This design was run with a modified .lib file in place of the original IHP SG13G2 PDK's. Gate delays, capacitances and power were changed (see the excerpt below), so these are not the results of the original IHP SG13G2. The PDK's .lef, .gds and wire RC files are unchanged.

**src/rtl/cmp_result_debouncer_pkg.sv**
```systemverilog
// Shared state encodings and flag decoding for the comparator-result debouncer.
package cmp_result_debouncer_pkg;

    typedef enum logic [1:0] {
        StUnknown = 2'b00,
        StLess    = 2'b01,
        StEqual   = 2'b10,
        StGreater = 2'b11
    } cmp_state_e;

    // Non-one-hot flag sets map to StUnknown, which doubles as the "illegal" marker.
    function automatic cmp_state_e flags_to_state(input logic gt, input logic eq, input logic lt);
        cmp_state_e cls;
        case ({gt, eq, lt})
            3'b100:  cls = StGreater;
            3'b010:  cls = StEqual;
            3'b001:  cls = StLess;
            default: cls = StUnknown;
        endcase
        return cls;
    endfunction

endpackage

```
**src/rtl/cmp_result_debouncer_sat_counter.sv**
```systemverilog
// Saturating up-counter with synchronous clear; clear takes priority over increment.
module cmp_result_debouncer_sat_counter #(
    parameter int unsigned Width = 8
) (
    input  logic             clk_i,
    input  logic             rst_i,
    input  logic             inc_i,
    input  logic             clr_i,
    output logic [Width-1:0] count_o
);

    logic [Width-1:0] count_d, count_q;

    always_comb begin
        count_d = count_q;
        if (clr_i) begin
            count_d = '0;
        end else if (inc_i && (count_q != '1)) begin
            count_d = count_q + Width'(1);
        end
    end

    always_ff @(posedge clk_i or posedge rst_i) begin
        if (rst_i) begin
            count_q <= '0;
        end else begin
            count_q <= count_d;
        end
    end

    assign count_o = count_q;

endmodule

```
**src/rtl/cmp_result_debouncer.sv**
```systemverilog
// Qualifies comparator flag samples, debounces them into a stable state and counts outcomes.
module cmp_result_debouncer
    import cmp_result_debouncer_pkg::*;
#(
    parameter int unsigned Debounce = 4,
    parameter int unsigned CntW     = 8
) (
    input  logic            clk_i,
    input  logic            rst_i,
    input  logic            in_valid_i,
    input  logic            a_greater_i,
    input  logic            a_equal_i,
    input  logic            a_less_i,
    input  logic            clr_counts_i,
    output logic [1:0]      state_o,
    output logic            state_valid_o,
    output logic            change_pulse_o,
    output logic            illegal_o,
    output logic [CntW-1:0] gt_count_o,
    output logic [CntW-1:0] eq_count_o,
    output logic [CntW-1:0] lt_count_o
);

    localparam int unsigned     RunW   = $clog2(Debounce + 1);
    localparam logic [RunW-1:0] RunMax = RunW'(Debounce);

    cmp_state_e      sample_cls;
    logic            sample_legal;
    cmp_state_e      state_d, state_q, cand_d, cand_q;
    logic [RunW-1:0] run_d, run_q;
    logic            valid_d, valid_q, pulse_d, pulse_q, illegal_d, illegal_q;

    always_comb begin
        sample_cls   = flags_to_state(a_greater_i, a_equal_i, a_less_i);
        sample_legal = in_valid_i && (sample_cls != StUnknown);
    end

    always_comb begin
        state_d   = state_q;
        valid_d   = valid_q;
        cand_d    = cand_q;
        run_d     = run_q;
        pulse_d   = 1'b0;
        illegal_d = 1'b0;
        if (in_valid_i) begin
            if (!sample_legal) begin
                illegal_d = 1'b1;
                cand_d    = StUnknown;
                run_d     = '0;
            end else begin
                if (sample_cls == cand_q) begin
                    run_d = (run_q == RunMax) ? RunMax : run_q + RunW'(1);
                end else begin
                    cand_d = sample_cls;
                    run_d  = RunW'(1);
                end
                // Run saturates, so a steady stream commits at most once.
                if ((run_d == RunMax) && (sample_cls != state_q)) begin
                    state_d = sample_cls;
                    valid_d = 1'b1;
                    pulse_d = 1'b1;
                end
            end
        end
    end

    always_ff @(posedge clk_i or posedge rst_i) begin
        if (rst_i) begin
            state_q   <= StUnknown;
            cand_q    <= StUnknown;
            run_q     <= '0;
            valid_q   <= 1'b0;
            pulse_q   <= 1'b0;
            illegal_q <= 1'b0;
        end else begin
            state_q   <= state_d;
            cand_q    <= cand_d;
            run_q     <= run_d;
            valid_q   <= valid_d;
            pulse_q   <= pulse_d;
            illegal_q <= illegal_d;
        end
    end

    assign state_o        = state_q;
    assign state_valid_o  = valid_q;
    assign change_pulse_o = pulse_q;
    assign illegal_o      = illegal_q;

    cmp_result_debouncer_sat_counter #(
        .Width (CntW)
    ) u_gt_cnt (
        .clk_i   (clk_i),
        .rst_i   (rst_i),
        .inc_i   (sample_legal && (sample_cls == StGreater)),
        .clr_i   (clr_counts_i),
        .count_o (gt_count_o)
    );

    cmp_result_debouncer_sat_counter #(
        .Width (CntW)
    ) u_eq_cnt (
        .clk_i   (clk_i),
        .rst_i   (rst_i),
        .inc_i   (sample_legal && (sample_cls == StEqual)),
        .clr_i   (clr_counts_i),
        .count_o (eq_count_o)
    );

    cmp_result_debouncer_sat_counter #(
        .Width (CntW)
    ) u_lt_cnt (
        .clk_i   (clk_i),
        .rst_i   (rst_i),
        .inc_i   (sample_legal && (sample_cls == StLess)),
        .clr_i   (clr_counts_i),
        .count_o (lt_count_o)
    );

endmodule

```
**config.mk**
```make
export PLATFORM = ihp-sg13g2
export DESIGN_NAME = cmp_result_debouncer
export DESIGN_NICKNAME = d
export VERILOG_FILES = /design/src/rtl/cmp_result_debouncer_pkg.sv /design/src/rtl/cmp_result_debouncer_sat_counter.sv /design/src/rtl/cmp_result_debouncer.sv
export SDC_FILE = /design/constraint.sdc
export NUM_CORES = 1
export LEC_CHECK = 0
export BUFFER_PORTS_ARGS = -buffer_cell sg13g2_buf_1
export CORE_MARGIN = 20
export CORE_UTILIZATION = 50
export CTS_CLUSTER_SIZE = 7
export DETAILED_ROUTE_END_ITERATION = 8
export GPL_TIMING_DRIVEN = 0
export LIB_FILES = /design/modified/sg13g2_stdcell_typ_1p20V_25C.lib
export PLACE_DENSITY_LB_ADDON = 0.2
export SLEW_MARGIN = 20
export SYNTH_ARGS = -nofsm -noshare
export SYNTH_HDL_FRONTEND = slang
export SYNTH_SLANG_ARGS = --single-unit
export TNS_END_PERCENT = 1
```
**constraint.sdc**
```tcl
create_clock -name clk_i -period 0.8 [get_ports clk_i]
set_input_delay 0.04 -clock clk_i [delete_from_list [all_inputs] [get_ports clk_i]]
set_output_delay 0.04 -clock clk_i [all_outputs]
set_load 0.005 [all_outputs]
```
**ihp-sg13g2_excerpts/config.mk**
```make
# Some lines of ihp-sg13g2/config.mk
# The design's config.mk overrides what is set with ?=.
export DONT_USE_CELLS += \
sg13g2_lgcp_1 \
sg13g2_sighold \
sg13g2_slgcp_1 \
sg13g2_dfrbp_2
export MIN_ROUTING_LAYER    ?= Metal2
export MAX_ROUTING_LAYER    ?= Metal5
```
**ihp-sg13g2_excerpts/tech.lef**
```lef
# Some lines of ihp-sg13g2/lef/sg13g2_tech.lef
LAYER Metal2
  TYPE ROUTING ;
  DIRECTION VERTICAL ;
  PITCH 0.48 ;
  WIDTH 0.20 ;
END Metal2
LAYER Metal3
  TYPE ROUTING ;
  DIRECTION HORIZONTAL ;
  PITCH 0.42 ;
  WIDTH 0.20 ;
END Metal3
LAYER Metal4
  TYPE ROUTING ;
  DIRECTION VERTICAL ;
  PITCH 0.48 ;
  WIDTH 0.20 ;
END Metal4
LAYER Metal5
  TYPE ROUTING ;
  DIRECTION HORIZONTAL ;
  PITCH 0.42 ;
  WIDTH 0.20 ;
END Metal5
# Some lines of ihp-sg13g2/lef/sg13g2_stdcell.lef
SITE CoreSite
  CLASS CORE ;
  SIZE 0.48 BY 3.78 ;
END CoreSite
```
**ihp-sg13g2_excerpts/setRC.tcl**
```tcl
# Some lines of ihp-sg13g2/setRC.tcl
# Resistance in kohm and capacitance in pF, per um of wire. Final timing uses extracted values instead.
set_layer_rc -layer Metal2 -resistance 2.53519E-03 -capacitance 1.69121E-04
set_layer_rc -layer Metal3 -resistance 1.54329E-03 -capacitance 1.82832E-04
set_layer_rc -layer Metal4 -resistance 6.31424E-04 -capacitance 1.66454E-04
set_layer_rc -layer Metal5 -resistance 6.84051E-04 -capacitance 8.57431E-05
set_wire_rc -signal -resistance 2.07259E-03 -capacitance 1.73072E-04
set_wire_rc -clock -resistance 2.48603E-03 -capacitance 1.44812E-04
```
**ihp-sg13g2_excerpts/modified/cells.lib**
```liberty
/* modified .lib: these are not the original PDK's values */
/* An excerpt, not the whole library; the values are the modified ones that the flow read. It holds,
   for a selection of cell families, the type with the most instances after synthesis of the first
   run. Some cells of the worst setup path after layout of the first run are included. Delay tables
   are given for some arcs of that path, cut to the rows and columns near its slews and loads. Of an
   arc's conditions, only those that set its delay on the path are kept. Further tables are
   examples, with their first few index points only. Everything else is left out. */
/* /design/modified/sg13g2_stdcell_typ_1p20V_25C.lib (modified) */
library (sg13g2_stdcell_typ_1p20V_25C) {
  delay_model : table_lookup;
  capacitive_load_unit (1,pf);
  leakage_power_unit : "1pW";
  time_unit : "1ns";
  voltage_unit : "1V";
  input_threshold_pct_fall : 50;
  input_threshold_pct_rise : 50;
  nom_voltage : 1.2;
  output_threshold_pct_fall : 50;
  output_threshold_pct_rise : 50;
  slew_lower_threshold_pct_fall : 20;
  slew_lower_threshold_pct_rise : 20;
  slew_upper_threshold_pct_fall : 80;
  slew_upper_threshold_pct_rise : 80;
  power_lut_template (POWER_7x7ds1) {
    variable_1 : input_transition_time;
    variable_2 : total_output_net_capacitance;
  }
  lu_table_template (TIMING_DELAY_7x7ds1) {
    variable_1 : input_net_transition;
    variable_2 : total_output_net_capacitance;
  }
  power_lut_template (passive_POWER_7x1ds1) {
    variable_1 : input_transition_time;
  }
  cell (sg13g2_a21oi_1) {
    area : 9.072;
    cell_leakage_power : 169.426;
    pin (Y) {
      direction : "output";
      function : "!((A1*A2)+B1)";
    }
    pin (A1) {
      direction : "input";
      capacitance : 0.00213988;
      rise_capacitance : 0.00212;
      fall_capacitance : 0.00215976;
    }
    pin (A2) {
      direction : "input";
      capacitance : 0.00216514;
      rise_capacitance : 0.00219803;
      fall_capacitance : 0.00213224;
    }
    pin (B1) {
      direction : "input";
      capacitance : 0.00204359;
      rise_capacitance : 0.00209365;
      fall_capacitance : 0.00199353;
    }
  }
  cell (sg13g2_a21oi_2) {
    area : 14.5152;
    pin (Y) {
      direction : "output";
      function : "!((A1*A2)+B1)";
      timing () {
        related_pin : "A2";
        timing_sense : negative_unate;
        timing_type : combinational;
        cell_fall (TIMING_DELAY_7x7ds1) {
          index_1 ("0.0186, 0.0966, 0.174");
          index_2 ("0.001, 0.0468");
          values ( \
            "0.0366526, 0.124132", \
            "0.0618305, 0.157781", \
            "0.0779729, 0.186822" \
          );
        }
      }
    }
    pin (A1) {
      direction : "input";
      capacitance : 0.00412726;
      rise_capacitance : 0.00408826;
      fall_capacitance : 0.00416625;
    }
    pin (A2) {
      direction : "input";
      capacitance : 0.004317;
      rise_capacitance : 0.00438167;
      fall_capacitance : 0.00425233;
    }
    pin (B1) {
      direction : "input";
      capacitance : 0.00400448;
      rise_capacitance : 0.00410497;
      fall_capacitance : 0.00390398;
    }
  }
  cell (sg13g2_and2_1) {
    area : 9.072;
    cell_leakage_power : 159.628;
    pin (X) {
      direction : "output";
      function : "(A*B)";
      timing () {
        related_pin : "B";
        timing_sense : positive_unate;
        timing_type : combinational;
        cell_rise (TIMING_DELAY_7x7ds1) {
          index_1 ("0.0186, 0.0966");
          index_2 ("0.001, 0.0234, 0.039");
          values ( \
            "0.0588175, 0.115957, 0.152137", \
            "0.0844791, 0.142274, 0.1785" \
          );
        }
      }
    }
    pin (A) {
      direction : "input";
      capacitance : 0.00251713;
      rise_capacitance : 0.00251893;
      fall_capacitance : 0.00251533;
    }
    pin (B) {
      direction : "input";
      capacitance : 0.00251076;
      rise_capacitance : 0.0025636;
      fall_capacitance : 0.00245791;
    }
  }
  cell (sg13g2_buf_1) {
    area : 7.2576;
    cell_leakage_power : 153.341;
    pin (X) {
      direction : "output";
      function : "A";
      timing () {
        related_pin : "A";
        timing_sense : positive_unate;
        timing_type : combinational;
        cell_rise (TIMING_DELAY_7x7ds1) {
          index_1 ("0.0186, 0.0966, 0.174");
          index_2 ("0.001, 0.0234");
          values ( \
            "0.0288265, 0.0668827", \
            "0.0481251, 0.0865522", \
            "0.060197, 0.0990518" \
          );
        }
      }
    }
    pin (A) {
      direction : "input";
      capacitance : 0.00196915;
      rise_capacitance : 0.00199468;
      fall_capacitance : 0.00194362;
    }
  }
  cell (sg13g2_dfrbpq_1) {
    area : 48.9888;
    cell_leakage_power : 643.25;
    pin (Q) {
      direction : "output";
      function : "IQ";
      timing () {
        related_pin : "CLK";
        timing_sense : non_unate;
        timing_type : rising_edge;
        cell_rise (TIMING_DELAY_7x7ds1) {
          index_1 ("0.0186, 0.0966");
          index_2 ("0.001, 0.0234, 0.039");
          values ( \
            "0.0922241, 0.130718, 0.156274", \
            "0.114391, 0.153224, 0.178849" \
          );
        }
      }
    }
    pin (CLK) {
      direction : "input";
      capacitance : 0.00210496;
      rise_capacitance : 0.00225671;
      fall_capacitance : 0.00192791;
      internal_power () {
        rise_power (passive_POWER_7x1ds1) {
          index_1 ("0.0186, 0.0966");
          values ( \
            "0.0115991, 0.0111935" \
          );
        }
      }
    }
    pin (D) {
      direction : "input";
      capacitance : 0.00107891;
      rise_capacitance : 0.00107124;
      fall_capacitance : 0.00108659;
    }
    pin (RESET_B) {
      direction : "input";
      capacitance : 0.00386586;
      rise_capacitance : 0.00387341;
      fall_capacitance : 0.00385957;
    }
    ff (IQ,IQN) {
      clear : "RESET_B'";
      clocked_on : "CLK";
      next_state : "D";
    }
  }
  cell (sg13g2_inv_1) {
    area : 5.4432;
    cell_leakage_power : 59.223;
    pin (Y) {
      direction : "output";
      function : "!(A)";
      timing () {
        related_pin : "A";
        timing_sense : negative_unate;
        timing_type : combinational;
        cell_rise (TIMING_DELAY_7x7ds1) {
          index_1 ("0.0186, 0.0966");
          index_2 ("0.001, 0.0234");
          values ( \
            "0.0125445, 0.0517871", \
            "0.0242984, 0.0777012" \
          );
        }
      }
    }
    pin (A) {
      direction : "input";
      capacitance : 0.00240866;
      rise_capacitance : 0.00245213;
      fall_capacitance : 0.0023652;
    }
  }
  cell (sg13g2_mux2_1) {
    area : 18.144;
    pin (X) {
      direction : "output";
      function : "(!S*A0)+(S*A1)";
      timing () {
        related_pin : "S";
        timing_sense : negative_unate;
        timing_type : combinational;
        when : "(A0 * !A1)";
        cell_rise (TIMING_DELAY_7x7ds1) {
          index_1 ("0.0186, 0.0966");
          index_2 ("0.001, 0.0234");
          values ( \
            "0.0681816, 0.109034", \
            "0.0878292, 0.128743" \
          );
        }
      }
    }
    pin (A0) {
      direction : "input";
      capacitance : 0.002002;
      rise_capacitance : 0.00203257;
      fall_capacitance : 0.00197142;
    }
    pin (A1) {
      direction : "input";
      capacitance : 0.00207692;
      rise_capacitance : 0.00210737;
      fall_capacitance : 0.00204647;
    }
    pin (S) {
      direction : "input";
      capacitance : 0.00363622;
      rise_capacitance : 0.00366954;
      fall_capacitance : 0.0036029;
    }
  }
  cell (sg13g2_mux2_2) {
    area : 19.9584;
    cell_leakage_power : 414.451;
    pin (X) {
      direction : "output";
      function : "(!S*A0)+(S*A1)";
    }
    pin (A0) {
      direction : "input";
      capacitance : 0.0019959;
      rise_capacitance : 0.00202432;
      fall_capacitance : 0.00196747;
    }
    pin (A1) {
      direction : "input";
      capacitance : 0.00207019;
      rise_capacitance : 0.00209871;
      fall_capacitance : 0.00204168;
    }
    pin (S) {
      direction : "input";
      capacitance : 0.00363037;
      rise_capacitance : 0.00366379;
      fall_capacitance : 0.00359694;
    }
  }
  cell (sg13g2_nand2_1) {
    area : 7.2576;
    cell_leakage_power : 120.243;
    pin (Y) {
      direction : "output";
      function : "!(A*B)";
      timing () {
        related_pin : "A";
        timing_sense : negative_unate;
        timing_type : combinational;
        cell_rise (TIMING_DELAY_7x7ds1) {
          index_1 ("0.0186, 0.0966, 0.174");
          index_2 ("0.001, 0.0234, 0.039");
          values ( \
            "0.0127221, 0.0486418, 0.0728538", \
            "0.0244751, 0.0725273, 0.097603", \
            "0.0303404, 0.0914525, 0.119523" \
          );
        }
      }
    }
    pin (A) {
      direction : "input";
      capacitance : 0.00239532;
      rise_capacitance : 0.00242994;
      fall_capacitance : 0.0023607;
    }
    pin (B) {
      direction : "input";
      capacitance : 0.00247184;
      rise_capacitance : 0.0025697;
      fall_capacitance : 0.00237397;
    }
  }
  cell (sg13g2_nor2_1) {
    area : 7.2576;
    cell_leakage_power : 102.825;
    pin (Y) {
      direction : "output";
      function : "!(A+B)";
      internal_power () {
        related_pin : "B";
        rise_power (POWER_7x7ds1) {
          index_1 ("0.0186, 0.0966, 0.174");
          index_2 ("0.001, 0.0234, 0.039");
          values ( \
            "0.00145998, 0.00173305, 0.00173469", \
            "0.00140546, 0.0015675, 0.00159072", \
            "0.00150617, 0.00155305, 0.00156549" \
          );
        }
      }
    }
    pin (A) {
      direction : "input";
      capacitance : 0.00294946;
      rise_capacitance : 0.00292181;
      fall_capacitance : 0.0029771;
    }
    pin (B) {
      direction : "input";
      capacitance : 0.00283149;
      rise_capacitance : 0.00290299;
      fall_capacitance : 0.00275998;
    }
  }
  cell (sg13g2_nor2b_1) {
    area : 9.072;
    pin (Y) {
      direction : "output";
      function : "!(A+!B_N)";
      timing () {
        related_pin : "B_N";
        timing_sense : positive_unate;
        timing_type : combinational;
        cell_rise (TIMING_DELAY_7x7ds1) {
          index_1 ("0.0186, 0.0966, 0.174");
          index_2 ("0.001, 0.0234");
          values ( \
            "0.0445722, 0.125983", \
            "0.065366, 0.146931", \
            "0.0787332, 0.16041" \
          );
        }
      }
    }
    pin (A) {
      direction : "input";
      capacitance : 0.00283578;
      rise_capacitance : 0.00290746;
      fall_capacitance : 0.00276409;
    }
    pin (B_N) {
      direction : "input";
      capacitance : 0.00219795;
      rise_capacitance : 0.00222725;
      fall_capacitance : 0.00216867;
    }
  }
  cell (sg13g2_o21ai_1) {
    area : 9.072;
    cell_leakage_power : 119.042;
    pin (Y) {
      direction : "output";
      function : "!((A1+A2)*B1)";
      timing () {
        related_pin : "A1";
        timing_sense : negative_unate;
        timing_type : combinational;
        cell_rise (TIMING_DELAY_7x7ds1) {
          index_1 ("0.0186, 0.0966, 0.174");
          index_2 ("0.001, 0.0234");
          values ( \
            "0.0481259, 0.161011", \
            "0.0686508, 0.184343", \
            "0.0819965, 0.204311" \
          );
        }
      }
    }
    pin (A1) {
      direction : "input";
      capacitance : 0.00340527;
      rise_capacitance : 0.00349882;
      fall_capacitance : 0.00331171;
    }
    pin (A2) {
      direction : "input";
      capacitance : 0.00337401;
      rise_capacitance : 0.00356282;
      fall_capacitance : 0.0031852;
    }
    pin (B1) {
      direction : "input";
      capacitance : 0.00324173;
      rise_capacitance : 0.00333262;
      fall_capacitance : 0.00315084;
    }
  }
  cell (sg13g2_or2_1) {
    area : 9.072;
    cell_leakage_power : 149.363;
    pin (X) {
      direction : "output";
      function : "(A+B)";
    }
    pin (A) {
      direction : "input";
      capacitance : 0.00180219;
      rise_capacitance : 0.00179529;
      fall_capacitance : 0.00180908;
    }
    pin (B) {
      direction : "input";
      capacitance : 0.0016769;
      rise_capacitance : 0.00171474;
      fall_capacitance : 0.00163905;
    }
  }
  cell (sg13g2_or4_1) {
    area : 14.5152;
    pin (X) {
      direction : "output";
      function : "(A+B+C+D)";
      timing () {
        related_pin : "A";
        timing_sense : positive_unate;
        timing_type : combinational;
        cell_fall (TIMING_DELAY_7x7ds1) {
          index_1 ("0.0186, 0.0966");
          index_2 ("0.001, 0.0234");
          values ( \
            "0.158376, 0.232298", \
            "0.180634, 0.254538" \
          );
        }
      }
    }
    pin (A) {
      direction : "input";
      capacitance : 0.00188913;
      rise_capacitance : 0.00189874;
      fall_capacitance : 0.00187952;
    }
    pin (B) {
      direction : "input";
      capacitance : 0.00182292;
      rise_capacitance : 0.00184854;
      fall_capacitance : 0.0017973;
    }
    pin (C) {
      direction : "input";
      capacitance : 0.001799;
      rise_capacitance : 0.00183622;
      fall_capacitance : 0.0017618;
    }
    pin (D) {
      direction : "input";
      capacitance : 0.00173907;
      rise_capacitance : 0.0018152;
      fall_capacitance : 0.00166295;
    }
  }
  cell (sg13g2_xnor2_1) {
    area : 14.5152;
    cell_leakage_power : 177.238;
    pin (Y) {
      direction : "output";
      function : "!(A^B)";
      timing () {
        related_pin : "A";
        timing_sense : non_unate;
        timing_type : combinational;
        cell_rise (TIMING_DELAY_7x7ds1) {
          index_1 ("0.0186, 0.0966");
          index_2 ("0.001, 0.0234, 0.039");
          values ( \
            "0.0484125, 0.165909, 0.245949", \
            "0.0729246, 0.194539, 0.274902" \
          );
        }
      }
      internal_power () {
        related_pin : "B";
        rise_power (POWER_7x7ds1) {
          index_1 ("0.0186, 0.0966, 0.174");
          index_2 ("0.001, 0.0234");
          values ( \
            "0.00644327, 0.0064165", \
            "0.00617015, 0.00629785", \
            "0.00617467, 0.00630914" \
          );
        }
      }
    }
    pin (A) {
      direction : "input";
      capacitance : 0.00393525;
      rise_capacitance : 0.00395849;
      fall_capacitance : 0.00391202;
    }
    pin (B) {
      direction : "input";
      capacitance : 0.00356182;
      rise_capacitance : 0.00357673;
      fall_capacitance : 0.00354691;
    }
  }
}
```
The following results are with the modified .lib, not the original.
* Cells and area after synthesis of the first run, for the excerpt's cell types
Instances and area:
- dfrbpq_1 | number 34, area 1665.6 µm²
- nor2_1 | number 29, area 210.5 µm²
- xnor2_1 | number 14, area 203.2 µm²
- nand2_1 | number 12, area 87.1 µm²
- inv_1 | number 10, area 54.4 µm²
- nor2b_1 | number 7, area 63.5 µm²
- a21oi_1 | number 6, area 54.4 µm²
- o21ai_1 | number 5, area 45.4 µm²
- buf_1 | number 5, area 36.3 µm²
- mux2_2 | number 4, area 79.8 µm²
- mux2_1 | number 3, area 54.4 µm²
- and2_1 | number 3, area 27.2 µm²
- or2_1 | number 3, area 27.2 µm²
- a21oi_2 | number 1, area 14.5 µm²
- or4_1 | number 1, area 14.5 µm²
- other types (15) | number 56, area 678.6 µm²
- all cells | number 193, area 3316.7 µm²

* Slew, load and delay along the final worst setup path of the first run
Loads are pin plus wire capacitance. Wire resistance can move a delay away from a plain table lookup.
Start of the path: path type flip-flop to flip-flop, clock arrival at the launching flip-flop 0.1189 ns
Arcs:
- dfrbpq_1 | arc CLK->Q, edges rise->rise, wire delay to the input 0.0000 ns, input slew 0.0223 ns, load capacitance 0.0156 pF, arc delay 0.1182 ns
- nor2b_1 | arc B_N->Y, edges rise->rise, wire delay to the input 0.0001 ns, input slew 0.0421 ns, load capacitance 0.0033 pF, arc delay 0.0592 ns
- and2_1 | arc B->X, edges rise->rise, wire delay to the input 0.0000 ns, input slew 0.0294 ns, load capacitance 0.0058 pF, arc delay 0.0745 ns
- a21oi_2 | arc A2->Y, edges rise->fall, wire delay to the input 0.0001 ns, input slew 0.0313 ns, load capacitance 0.0175 pF, arc delay 0.0726 ns
- or4_1 | arc A->X, edges fall->fall, wire delay to the input 0.0001 ns, input slew 0.0655 ns, load capacitance 0.0219 pF, arc delay 0.2405 ns
- mux2_1 | arc S->X, edges fall->rise, wire delay to the input 0.0003 ns, input slew 0.0914 ns, load capacitance 0.0023 pF, arc delay 0.0889 ns
At the end point: arrival 0.7735 ns, data required time 0.8520 ns, slack 0.0785 ns

The following results are with the modified .lib, not the original.
==> metrics, run 1 <==
critical path required time=0.85 ns; Finished Layout Cells=251; Clk Latency, worst-skew pair=0.12 ns; routed length per instance=22.7 um; post-CTS resize count=0; Max-slew headroom=91.1%; Worst Tran Pin Value=0.223 ns; H-tree depth=3; Top FF cell, synth=dfrbpq_1; status=completed; Post-CTS Setup Bufs=0; hold_ws=0.0242 ns; Core Rows=20; Die Y=121 um; final worst slack=0.0785 ns; Yosys warning total=1; dpl cells=236; antenna viol nets, final=0; Tot Pwr=3.35 mW; Hold/Removal Path Class=input pin to register; crit-path max FO=5; IO buf count=32; synthesized flop and latch total=34; most frequent cells in the layout=buf_1 (48), dfrbpq_1 (34), nor2_1 (29); commonest non-fill, non-tap cell in the layout=buf_1; Leak=261 nW; Post-DP HPWL=4220 um; first-pass detailed-route iteration total=4; TAP cells=0; vias in the first global route=1516; clk sinks=34; max-fanout violation count=0; Hold-fix buffers, CTS=0; FF-to-FF path depth=5; Syn Area/Cell=17.2 um^2; Initial Util=54.1%; crit path capture type=register; Max clock buf depth=2; proportion of layout cells with a drive suffix above 1=9.96%; Layout Nets=254; startpoint types=register; DR vias/cell=5.85; total number of vias=1468; RSZ-0062 raised after global routing=no; CTS buffer count=9; clock slew at reported path FFs=0.02 ns; Mapped Nets=200; pwr dens=878 nW/um^2; Crit Path Category=register to register; gr usage total=5.75%; diodes inserted=0; largest net degree at the start of global routing=9; TritonCTS clock tree=done; Layout area overhead=15.0%; FF-to-FF setup slack=0.08 ns; core area=6130 um^2; die width=121 um; Placer Congestion=0.528; Area after DPL=3630 um^2; Final Instance Area=3810 um^2; post-place setup slack=-0.0188 ns; final hold violation count=0; GRT overflow=0; Slew Limit Fails=0; clk_skew=0.00333 ns; Distinct cells, synth=30; Residual DRC=0; Top Ports=36; max-cap viol count=0; post-route minimum period=0.721 ns; Final setup viols=0; worst hold path depth=2; first-pass GRT wire length=9110 um; Final Cycle Share=90.2%; final-layout fill cell count=325; DRT iter0 DRCs=73; FMAX=1.39 GHz; Post-Synthesis Cells=193; initial antenna violation count=0; Critical Path AT=0.77 ns; Routed WL=5710 um; sequential fraction of the synthesis area=50.2%; mapped cell area=3320 um^2; Peak VDD IR=0.00539 V; clock root buffer=buf_4; DIE AREA=14700 um^2
## flip-flops by register name, indices dropped and copies added (netlist names)
signal            cells
state_valid_o         1
state_o               2
run_q                 3
u_lt_cnt.count_o      8
cand_q                2
change_pulse_o        1
illegal_o             1
u_gt_cnt.count_o      8
u_eq_cnt.count_o      8
## report_power, final
part           total, mW  switching (mW)  internal (mW)
clock              0.723           0.372          0.350
combinational      0.149          0.0842         0.0649
sequential          2.48          0.0199           2.46
total               3.35           0.477           2.87
## cell families (layout without fill, tap and decap cells)
group	Yosys count	after routing	synth area share, %
buf+inv	19	77	5.96
flops	34	34	50.2
simple gates	96	96	25.4
compound gates	15	15	4.70
xor+xnor	22	22	9.63
mux	7	7	4.05
## synthesized netlist by cell type (all sizes together) (3+ instances only)
cell type | number | share of area [%]
a21oi | 7 | 2.1
nand2b | 7 | 1.9
nand3 | 5 | 1.4
o21ai | 5 | 1.4
nand4 | 6 | 2.0
dfrbpq | 34 | 50
xnor2 | 14 | 6.1
nor3 | 12 | 3.3
nand2 | 12 | 2.6
mux2 | 7 | 4.0
or2 | 3 | 0.82
nor2b | 7 | 1.9
xor2 | 8 | 3.5
buf | 9 | 4.3
and2 | 3 | 0.82
nor4 | 6 | 2.0
nor2 | 30 | 6.7
inv | 10 | 1.6
## final timing paths
kind | from | end
min reg2reg | state_valid_o | state_valid_o
max reg2reg | cand_q[0] | state_o[1]
max in group asynchronous | rst_i | u_gt_cnt.count_o[5]
min in group asynchronous | rst_i | u_lt_cnt.count_o[7]
min | clr_counts_i | u_eq_cnt.count_o[2]
max | cand_q[0] | state_o[1]
## per-stage QoR
stage	utilization, %	TNS [ns]
finish	62.2	0
global route	62.2	0
CTS	62.2	0
detailed placement	59.2	-0.0371
global placement	57.9	0
floorplan	-	0
## layer usage
metal	track usage, %	vias to the layer above	wire length, um
Metal5	0	-	0
Metal4	0	0	59
Metal3	9.57	16	2640
Metal2	13.9	668	3010
Metal1	-	784	-
## final cells by class
cell class / count / area, um^2 / share of cell area (%)
buffer: 9 / 143 / 3.76
clock buffer: 15 / 185 / 4.85
sequential: 34 / 1670 / 43.7
multi-input combinational: 140 / 1450 / 38.1
timing repair buffer: 43 / 312 / 8.18
inverter: 10 / 54.4 / 1.43
## worst max-delay path, stage by stage (launching register included)
cell and delay (ns):
dfrbpq_1 0.12, nor2b_1 0.06, and2_1 0.07, a21oi_2 0.07, or4_1 0.24, mux2_1 0.09
No activity file was read; power rests on OpenSTA's default activity.
==> run 2, diff against run 1 <==
--- a/config.mk
+++ b/config.mk
@@ -5,11 +5,13 @@
 export SDC_FILE = /design/constraint.sdc
 export NUM_CORES = 1
 export LEC_CHECK = 0
-export BUFFER_PORTS_ARGS = -buffer_cell sg13g2_buf_1
+export CELL_PAD_IN_SITES_DETAIL_PLACEMENT = 1
+export CELL_PAD_IN_SITES_GLOBAL_PLACEMENT = 2
 export CORE_MARGIN = 20
-export CORE_UTILIZATION = 50
+export CORE_UTILIZATION = 37
 export CTS_CLUSTER_SIZE = 7
 export DETAILED_ROUTE_END_ITERATION = 8
+export DONT_BUFFER_PORTS = 1
 export GPL_TIMING_DRIVEN = 0
 export LIB_FILES = /design/modified/sg13g2_stdcell_typ_1p20V_25C.lib
 export PLACE_DENSITY_LB_ADDON = 0.2
The following results are with the modified .lib, not the original.
==> run 2 against run 1 <==
Against the previous run:
- routed wire length increased by 16%
- sequential power about the same
- clock power increased by 2%
- combinational power barely moved
- via count fell by 5.2%
- highest routed layer unchanged
- die area grew 23%
- clock skew up 0.00069 ns
- cell area shrank 5.9%
- cell count fell by 13%
==> metrics, run 2 (same netlist as run 1, synthesis figures left out) <==
status=completed; TritonCTS clock tree=done; H-tree depth=3 (unchanged); first-pass detailed-route iteration total=4 (unchanged); diodes inserted=0 (unchanged); Post-CTS Setup Bufs=0 (unchanged); total number of vias=1391 (-5.2%); total length of routed Metal3 wires=3060 um (+16%); clk sinks=34 (unchanged); Leak=508 nW (+94%); Worst Tran Pin Value=0.166 ns (-0.0568 ns); post-route minimum period=0.726 ns (+0.00425 ns); Routed WL=6620 um (+16%); critical path required time=0.85 ns (about the same); Hold/Removal Path Class=input pin to register; final-layout fill cell count=600 (+85%); antenna viol nets, final=0 (unchanged); Final setup viols=0 (unchanged); max-fanout violation count=0 (unchanged); routed length per instance=30.2 um (+33%); clock root buffer=buf_4; Crit path largest cell delay=0.23 ns (about the same); Final Util=42.0% (-20 points); Metal2 Wirelength=3540 um (+17%); clk_skew=0.00401 ns (+0.000686 ns); Initial Util=38.9% (-15 points); Slew Limit Fails=0 (unchanged); Peak VDD IR=0.00811 V (+50%); hold_ws=0.0429 ns (+0.0187 ns); IO buf count=0 (-100%); Die Y=135 um (+11%); die width=135 um (+11%); proportion of layout cells with a drive suffix above 1=11.9% (+1.9 points); DIE AREA=18100 um^2 (+23%); Layout area overhead=8.21%; routed wl Metal4=23 um (-61%); RSZ-0062 raised after global routing=no; FMAX=1.38 GHz (-0.59%); Layout Nets=222 (-13%); Area after DPL=3400 um^2 (-6.4%); GRT overflow=0 (unchanged); initial antenna violation count=0 (unchanged); commonest non-fill, non-tap cell in the layout=dfrbpq_1; Max clock buf depth=2 (unchanged); DRT iter0 DRCs=88 (+21%); crit-path max FO=7 (+2); startpoint types=register; Final Instance Area=3590 um^2 (-5.9%); cells along the critical path=nand3b_1, o21ai_1, a21oi_2, or4_1, mux2_1; TAP cells=0 (unchanged); Post-DP HPWL=5110 um (+21%); largest net degree at the start of global routing=9 (unchanged); FF-to-FF setup slack=0.07 ns (about the same); core area=8530 um^2 (+39%); DR vias/cell=6.35 (+8.6%); clock slew at reported path FFs=0.02 ns (about the same); gr usage total=5.24% (-0.51 points); max-cap viol count=0 (unchanged); Hold-fix buffers, CTS=0 (unchanged); setup_tns=0 ns (unchanged); Max-slew headroom=93.4% (+2.3 points); Residual DRC=0 (unchanged); vias in the first global route=1411 (-6.9%); crit path capture type=register; Top Ports=36 (unchanged); CTS buffer count=9 (unchanged); slowest CP cell=or4_1; Final Cycle Share=90.7% (+0.53 points); final hold violation count=0 (unchanged); Crit Path Category=register to register; Core Rows=24 (+20%); Clk Latency, worst-skew pair=0.12 ns (about the same); first-pass GRT wire length=10200 um (+12%); Critical Path AT=0.77 ns (about the same); most frequent cells in the layout=dfrbpq_1 (34), nor2_1 (29), buf_1 (16); post-CTS resize count=0 (unchanged); Placer Congestion=0.498 (-5.7%); pwr dens=937 nW/um^2 (+6.6%)
## run 2: cell types whose count changed in the layout (fill, tap and decap cells not counted), sizes merged
cell / previous run / this run
buf: 67 / 35
## run 2: final timing paths
check                                           end  depth (start not counted)          start
min in group asynchronous       u_eq_cnt.count_o[3]                          2          rst_i
max in group asynchronous       u_lt_cnt.count_o[4]                          3          rst_i
worst max register to register           state_o[1]                          5      cand_q[1]
worst max-delay path                     state_o[1]                          5      cand_q[1]
worst min-delay path                       run_q[0]                          2     in_valid_i
worst min register to register        state_valid_o                          1  state_valid_o
## run 2: critical path: cells and delay by family, from the launching register on
family	cells	cell delay (ns)
DFF	1	0.14
muxes	1	0.09
and+or+nand+nor	2	0.29
AOI/OAI and AO/OA	2	0.13
## run 2: through the flow
stage	cells	worst slack, ns	total power, mW
finish	219	0.0743	3.36
global placement	193	0.0849	2.62
floorplan	193	0.160	2.59
detailed placement	204	-0.00564	2.64
global route	219	0.0131	3.49
CTS	219	0.0464	3.40
## run 2: per-layer routing
| layer | vias up | track usage, % | share of wire [%] |
|---|---|---|---|
| Metal3 | 5 | 8.11 | 46 |
| Metal1 | 726 | - | - |
| Metal4 | 0 | 0 | 0.35 |
| Metal5 | - | 0 | 0 |
| Metal2 | 660 | 13.5 | 53 |
## run 2: area by class of cell
cell class / count / area (um^2) / share of cell area [%]
Clock buffer: 15 / 185 / 5.16
Inverter: 10 / 54.4 / 1.52
Sequential cell: 34 / 1670 / 46.4
Buffer: 9 / 143 / 3.99
Multi-Input combinational cell: 140 / 1460 / 40.7
Timing Repair Buffer: 11 / 79.8 / 2.22
## run 2: report_power, final
group | switching (mW) | internal [mW]
combinational | 0.0841 | 0.0618
clock | 0.385 | 0.351
sequential | 0.0215 | 2.46
==> run 3, diff against run 2 <==
--- a/config.mk
+++ b/config.mk
@@ -8,7 +8,7 @@
 export CELL_PAD_IN_SITES_DETAIL_PLACEMENT = 1
 export CELL_PAD_IN_SITES_GLOBAL_PLACEMENT = 2
 export CORE_MARGIN = 20
-export CORE_UTILIZATION = 37
+export CORE_UTILIZATION = 44
 export CTS_CLUSTER_SIZE = 7
 export DETAILED_ROUTE_END_ITERATION = 8
 export DONT_BUFFER_PORTS = 1
==> constraint.sdc (replaced) <==
create_clock -name clk_i -period 0.85 [get_ports clk_i]
set_input_delay 0.0425 -clock clk_i [delete_from_list [all_inputs] [get_ports clk_i]]
set_output_delay 0.0425 -clock clk_i [all_outputs]
set_load 0.005 [all_outputs]
The following results are with the modified .lib, not the original.
==> run 3 against run 2 <==
Against the previous run:
- sequential power decreased by 6%
- flip-flop and latch count unchanged
- count of clock-buffer cells in the layout unchanged
- register-to-register slack improved by 0.03 ns
- critical path type unchanged
- critical endpoint is now u_lt_cnt.count_o[5]
- largest power group unchanged
- highest routed layer unchanged
==> metrics, run 3 (same netlist as run 1, synthesis figures left out) <==
clock power share=21.7% (-0.2 points); Post-CTS Setup Bufs=0 (unchanged); DIE AREA=16100 um^2 (-11%); gr usage total=5.80% (+0.56 points); Area after DPL=3400 um^2 (+0.21%); Critical Path AT=0.79 ns (+0.02 ns); Core Rows=22 (-8.3%); Slew Limit Fails=0 (unchanged); Routed WL=6360 um (-4.0%); first-pass GRT wire length=10100 um (-1.2%); Layout area overhead=8.21% (unchanged); clock root buffer=buf_4; Hold/Removal Path Class=input pin to register; Layout Nets=223 (+0.45%); Post-DP HPWL=4940 um (-3.4%); vias in the first global route=1446 (+2.5%); TritonCTS clock tree=done; Residual DRC=0 (unchanged); Hold-fix buffers, CTS=0 (unchanged); Final Cycle Share=87.7% (-3.0 points); Seq pwr share=74.0% (+0.2 points); diodes inserted=0 (unchanged); FF-to-FF path depth=5 (unchanged); setup_tns=0 ns (unchanged); Initial Util=46.2% (+7.3 points); Peak VDD IR=0.00472 V (-42%); Die Y=127 um (-5.8%); final-layout fill cell count=482 (-20%); DR vias/cell=6.21 (-2.2%); FMAX=1.34 GHz (-2.7%); RSZ-0062 raised after global routing=no; Max clock buf depth=2 (unchanged); post-CTS resize count=0 (unchanged); Gate power share=4.3% (about the same); pwr dens=879 nW/um^2 (-6.1%); dpl cells=205 (+0.49%); clk sinks=34 (unchanged); clock slew at reported path FFs=0.02 ns (about the same); hold_ws=0.0439 ns (+0.00101 ns); final worst slack=0.104 ns (+0.0301 ns); post-place setup slack=0.0442 ns (+0.0498 ns); Final setup viols=0 (unchanged); largest net degree at the start of global routing=9 (unchanged); Sw Share=14.4% (-0.22 points); Worst Tran Pin Value=0.245 ns (+0.0788 ns); DRT iter0 DRCs=74 (-16%); total number of vias=1366 (-1.8%); max-cap viol count=0 (unchanged); critical path required time=0.90 ns (+0.05 ns); proportion of layout cells with a drive suffix above 1=11.4% (-0.51 points); Max-slew headroom=90.2% (-3.1 points); max-fanout violation count=0 (unchanged); crit path capture type=register; status=completed; Placer Congestion=0.479 (-4.0%); post-route minimum period=0.746 ns (+0.0199 ns); TAP cells=0 (unchanged); H-tree depth=3 (unchanged); antenna viol nets, final=0 (unchanged); internal power=2.70 mW (-5.9%); Top Ports=36 (unchanged); Switching Power=0.454 mW (-7.5%); commonest non-fill, non-tap cell in the layout=dfrbpq_1; startpoint types=register; worst hold path depth=2 (unchanged); initial antenna violation count=0 (unchanged); clk_skew=0.00293 ns (-0.00108 ns); core area=7190 um^2 (-16%); Finished Layout Cells=220 (+0.46%); first-pass detailed-route iteration total=4 (unchanged); final hold violation count=0 (unchanged); Final Instance Area=3590 um^2 (unchanged); crit-path max FO=7 (unchanged); routed length per instance=28.9 um (-4.4%); CTS buffer count=9 (unchanged); most frequent cells in the layout=dfrbpq_1 (34), nor2_1 (29), buf_1 (17); die width=127 um (-5.8%); Clk Latency, worst-skew pair=0.12 ns (about the same); GRT overflow=0 (unchanged); Crit Path Category=register to register; Leak=360 nW (-29%); IO buf count=0 (unchanged)
-- run 3: per-layer routing --
layer	vias up	routed length, um	global-route usage [%]
Metal3	18	2700	8.55
Metal1	723	-	-
Metal4	0	112	0
Metal2	625	3540	15.5
Metal5	-	0	0
-- run 3: worst max-delay path, stage by stage (launching register included) --
cell and delay, ns:
dfrbpq_1 0.14, nand4_1 0.11, nor3_1 0.23, nor4_1 0.07, xnor2_1 0.10, nor2_1 0.03
-- run 3: area by class of cell --
cell class	count	area (um^2)	area share, %
multi-input cells	140	1450	40.5
plain buffers	9	143	3.99
inverters	10	54.4	1.52
flip-flops and latches	34	1670	46.4
clock buffers	15	185	5.16
repair buffers	12	87.1	2.43
-- run 3: final timing paths --
path,start,end,slack (ns)
min in group asynchronous,rst_i,u_lt_cnt.count_o[7],0.14
max in group asynchronous,rst_i,cand_q[0],0.64
hold reg to reg,state_valid_o,state_valid_o,0.16
hold / removal,in_valid_i,run_q[0],0.04
setup reg to reg,u_lt_cnt.count_o[0],u_lt_cnt.count_o[5],0.10
setup / recovery,u_lt_cnt.count_o[0],u_lt_cnt.count_o[5],0.10
-- run 3: power by group through the flow --
stage | Sequential (mW) | Combinational [mW] | Clock, mW
2_1_floorplan | 2.34 | 0.0990 | 0
3_3_place_gp | 2.35 | 0.123 | 0
3_5_place_dp | 2.35 | 0.137 | 0
4_1_cts | 2.34 | 0.138 | 0.712
5_1_grt | 2.34 | 0.154 | 0.774
6_report | 2.33 | 0.136 | 0.686
-- run 3: stage by stage --
stage | util [%] | total power [mW]
2_1_floorplan | - | 2.44
3_3_place_gp | 46.2 | 2.47
3_5_place_dp | 47.4 | 2.49
4_1_cts | 49.9 | 3.19
5_1_grt | 49.9 | 3.26
6_report | 49.9 | 3.16
